$ cat src/rtl/instruction_decode.sv
// instruction_decode: MIPS decode stage with 32-entry register file, control decode and ID/EX register.
module instruction_decode #(
    parameter int REG_COUNT  = 32,
    parameter int DATA_WIDTH = 32
) (
    input  logic                  clk,
    input  logic                  reset_n,
    input  logic [31:0]           instr_in,
    input  logic [DATA_WIDTH-1:0] pc_plus4_in,
    input  logic                  instr_valid,
    input  logic                  stall,
    input  logic                  flush,
    input  logic                  wb_reg_write,
    input  logic [4:0]            wb_write_reg,
    input  logic [DATA_WIDTH-1:0] wb_write_data,
    output logic [DATA_WIDTH-1:0] read_data_1,
    output logic [DATA_WIDTH-1:0] read_data_2,
    output logic [DATA_WIDTH-1:0] extended_offset,
    output logic [DATA_WIDTH-1:0] old_address,
    output logic [4:0]            rt_field,
    output logic [4:0]            rd_field,
    output logic [1:0]            ALU_op,
    output logic                  ALU_src,
    output logic                  reg_dst,
    output logic                  branch,
    output logic                  mem_read,
    output logic                  mem_write,
    output logic                  mem_to_reg,
    output logic                  reg_write,
    output logic                  ex_valid,
    output logic                  illegal
);
    logic [DATA_WIDTH-1:0] regs [REG_COUNT];
    logic [4:0]            rs, rt;
    logic [5:0]            op;
    logic [DATA_WIDTH-1:0] rf_1, rf_2, sext;
    logic                  is_r, is_lw, is_sw, is_beq, is_addi;
    logic [10:0]           ctrl_d, ctrl_q;
    logic                  wr_en;

    assign rs    = instr_in[25:21];
    assign rt    = instr_in[20:16];
    assign op    = instr_in[31:26];
    assign wr_en = wb_reg_write && wb_write_reg != 5'd0;

    always_ff @(posedge clk or negedge reset_n) begin
        if (!reset_n) begin
            for (int i = 0; i < REG_COUNT; i++) regs[i] <= '0;
        end else if (wr_en) begin
            regs[wb_write_reg] <= wb_write_data;
        end
    end

    // Same-cycle write-back is forwarded so decode never sees a stale operand.
    always_comb begin
        rf_1 = rs == 5'd0 ? '0 : (wr_en && wb_write_reg == rs) ? wb_write_data : regs[rs];
        rf_2 = rt == 5'd0 ? '0 : (wr_en && wb_write_reg == rt) ? wb_write_data : regs[rt];
        sext = {{(DATA_WIDTH-16){instr_in[15]}}, instr_in[15:0]};
    end

    assign is_r    = instr_valid && op == 6'b000000;
    assign is_lw   = instr_valid && op == 6'b100011;
    assign is_sw   = instr_valid && op == 6'b101011;
    assign is_beq  = instr_valid && op == 6'b000100;
    assign is_addi = instr_valid && op == 6'b001000;

    // Packed as {ALU_op, ALU_src, reg_dst, branch, mem_read, mem_write, mem_to_reg, reg_write, ex_valid, illegal}.
    assign ctrl_d = {is_r, is_beq, is_lw | is_sw | is_addi, is_r, is_beq, is_lw, is_sw, is_lw,
                     is_r | is_lw | is_addi, instr_valid,
                     instr_valid & ~(is_r | is_lw | is_sw | is_beq | is_addi)};

    always_ff @(posedge clk or negedge reset_n) begin
        if (!reset_n) begin
            read_data_1     <= '0;
            read_data_2     <= '0;
            extended_offset <= '0;
            old_address     <= '0;
            rt_field        <= '0;
            rd_field        <= '0;
            ctrl_q          <= '0;
        end else if (flush || !stall) begin
            read_data_1     <= rf_1;
            read_data_2     <= rf_2;
            extended_offset <= sext;
            old_address     <= pc_plus4_in;
            rt_field        <= rt;
            rd_field        <= instr_in[15:11];
            ctrl_q          <= flush ? '0 : ctrl_d;
        end
    end

    assign {ALU_op, ALU_src, reg_dst, branch, mem_read, mem_write, mem_to_reg, reg_write,
            ex_valid, illegal} = ctrl_q;
endmodule

$ cat config.mk
export PLATFORM = asap7
export DESIGN_NAME = instruction_decode
export DESIGN_NICKNAME = d
export VERILOG_FILES = /design/src/rtl/instruction_decode.sv
export SDC_FILE = /design/constraint.sdc
export NUM_CORES = 2
export LEC_CHECK = 0
export ABC_AREA = 1
export BUFFER_PORTS_ARGS = -buffer_cell BUFx2_ASAP7_75t_R
export CORE_UTILIZATION = 40
export CORNER = BC
export DETAILED_ROUTE_END_ITERATION = 8
export PLACE_DENSITY = 0.7
export SLEW_MARGIN = 20
export SYNTH_ARGS = -nofsm -noshare
export SYNTH_HDL_FRONTEND = slang
export SYNTH_SLANG_ARGS = --single-unit
$ cat constraint.sdc
# times in ps, capacitances in fF
create_clock -name clk -period 205 [get_ports clk]
set_input_delay 41 -clock clk [delete_from_list [all_inputs] [get_ports clk]]
set_output_delay 41 -clock clk [all_outputs]
set_load 0.5 [all_outputs]
==> flow_summary.yaml <==
setup_path:
  cpPeakStageDelay_ps: 46
  crit_family: "flip-flops"
  path_cells: "INVx3 > BUFx2"
  cp-end-kind: "primary output"
  crit_required_ps: 164
  cp_num_buf_inv: 2
  critPathSlowestCell: "DFFASRHQNx1"
  path_max_fanout: 19
  start_kind: "flop"
  worst_ep_arrival_time_ps: 166
  worstSetupPathType: "reg -> out"
yosys:
  synth_comb_area_leader: "compound AO/OA/AOI/OAI gates"
  syn_avg_cell_area_um2: 0.130
  synth_xor_xnor_area_share_pct: 0.153
  yosys_warnings: 1
  ys.flop_type: "DFFASRHQNx1"
  synth_compound_area_share_pct: 32.8
  synth_seq_area_share_pct: 40.3
  synthSimpleGateAreaFrac_pct: 18.2
  ys_async_sr_fraction_pct: 100
  synth_area_leaders: "DFFASRHQNx1 (40%), AO21x1 (12%), NAND2x1 (8.1%)"
  yosysTopAreaCellShare_pct: 40.3
  synth_most_common_cell: "AO21x1"
  synthAdderAreaFrac_pct: 0
  synthTopCellsByCount: "AO21x1 (1405), DFFASRHQNx1 (1117), NAND2x1 (968)"
  synth_area_um2: 1050
  ys_ff_latch: 1117
  yosys.area.top_type: "DFFASRHQNx1"
  synth.distinct_cells: 38
  synthCells: 8087
final_layout:
  syn_to_final_growth_pct: 18.0
  fin_cells: 10600
  fin_nets: 10100
  fin_util_pct: 47.5
  layout-drive-gt1-share_pct: 25.4
  n_antenna_cell: 0
outcome:
  status: "complete, but fails checks"
  violations: "setup timing"
timing:
  maxSlewViolCount: 0
  worst_slack_ps: -2.28
  slew_headroom_pct: 25.6
  finalCriticalPeriod_ps: 207
  skew_ps: 11.8
  worst_slew_pin_slew_ps: 238
  finalSetupViolations: 18
  hold_violations: 0
  fmax_mhz: 4820
  period_share_pct: 101
  rsz0062_at_grt: "yes"
hold_path:
  hold_class: "in -> reg"
routing:
  drt-total-wl_um: 35700
  via_count: 88300
  route.detailed.drc: 0
  vias_per_cell: 8.32
  wl_per_cell_um: 3.36
  dr.pass1.iters: 5
  drtIter0Drc: 2238
  ant_nets: 0
global_route:
  grt_max_degree: 56
  track_usage_pct: 14.6
  grt_pass1_wl_um: 50000
  grt_overflow: 0
  grt_pass1_vias: 75000
clocking:
  insertion_delay_ps: 84
  clock-root-buffer: "BUFx16f"
  h-tree-depth: 2
  numCtsBuffers: 59
  cts_max_path_buffers: 3
  clk_pin_slew_ps: 23
  cts.sinks: 1117
  cts_tree: "done"
power_and_ir_drop:
  p_per_area_nw_per_um2: 20500
  ir_drop_mv: 13.5
  total_leakage_power_nw: 652
floorplanning:
  die_w_um: 53.3
  die_h_um: 53.3
  pin_count: 256
  start_util_pct: 40.2
  core_area_um2: 2620
  die_area_um2: 2840
  rows: 189
place:
  numPortBuffers: 255
  gp_congestion: 0.633
  hpwl_um: 25200
  placed_cells: 10200
run:
  max-cap-violations: 0
## tightest hold or removal path, stage by stage
cell    delay, ps
BUFx2          11
BUFx2          14
BUFx2          19
OA21x2         19
## stage by stage
stage	power, mW	setup WS [ps]	hold WS [ps]	cell area (um^2)	TNS [ps]
after global placement	17.6	-47.3	46.9	1190	-16080
final	25.4	-2.28	9.19	1240	-26.0
after CTS	25.2	-13.3	0.202	1240	-363
after global routing	25.9	-12.4	5.88	1240	-251
after detailed placement	17.7	-48.4	47.2	1190	-18145
after floorplan	16.1	0.186	24.1	1100	0
## sequential cells by signal, summed over array words and instances, names as in the netlist
name,count
read_data_1,32
ctrl_q,8
regs,992
old_address,32
extended_offset,16
read_data_2,32
rt_field,5
## routing by layer
layer  up-vias  wire length (um)  track usage (%)
M7           -                20           0.0698
M6           6                29           0.0866
M5          22              1080             2.74
M4         674              6990             6.17
M3        9121             17100             29.6
M2       49300             10400             32.9
M1       29200                 -                -
## cell usage in the layout, fill, tap and decap left out, types with 8 or more instances in the layout
cell type,count
AO21x1,1405
DFFASRHQNx1,1117
TIEHIx1,1117
NAND2x1,963
NOR2x1,866
OA21x2,824
INVx1,720
BUFx3,538
OAI21x1,498
BUFx2,493
AOI21x1,470
BUFx6f,440
AND3x1,90
NAND3x1,80
AOI22x1,78
BUFx24,54
INVx2,49
AOI211x1,41
NAND2x2,32
AND2x2,29
OA211x2,20
NOR3x1,13
OAI22x1,11
INVx3,10
INVx5,10
AOI221x1,9
BUFx12,9
BUFx8,8
## final cells by class
type / count / area (um^2)
Clock buffer: 80 / 28.7
Inverter: 776 / 35.1
Sequential cell: 1117 / 423
Multi-Input combinational cell: 5457 / 538
Timing Repair Buffer: 1468 / 147
Tie cell: 1117 / 48.9
Tap cell: 569 / 16.6
Clock inverter: 27 / 2.87
Fill cell: 12500 / 1370
## power breakdown
group	internal, mW	leakage [nW]	switching (mW)
combinational	3.59	490	4.19
sequential	8.87	130	1.26
clock	4.30	31.5	3.18
total	16.8	652	8.63
## worst paths after layout
path                                           from                   to  slack (ps)  cells after the start
worst min register to register          rt_field[4]          rt_field[4]          48                      2
worst min-delay path              wb_write_data[24]            regs[856]           9                      4
max in group asynchronous                   reset_n             regs[81]          63                      7
min in group asynchronous                   reset_n             regs[66]          17                      4
worst max register to register            regs[518]       read_data_1[6]          32                      8
worst max-delay path            extended_offset[15]  extended_offset[17]          -2                      2
## kinds of logic after synthesis
| logic type | count (synthesis) |
|---|---|
| AOI/OAI and AO/OA | 3361 |
| and+or+nand+nor | 2086 |
| buffers and inverters | 1512 |
| DFF | 1117 |
| xor gates and xnor gates | 10 |
| other | 1 |
## timing repair
action | CTS | global route
hold buffers | 269 | 0
resized for setup | 73 | 0
setup buffers | 32 | 4
endpoints found under the setup margin | 62 | 33
endpoints found under the hold margin | 688 | 0
(Power assumes the default switching activity.)
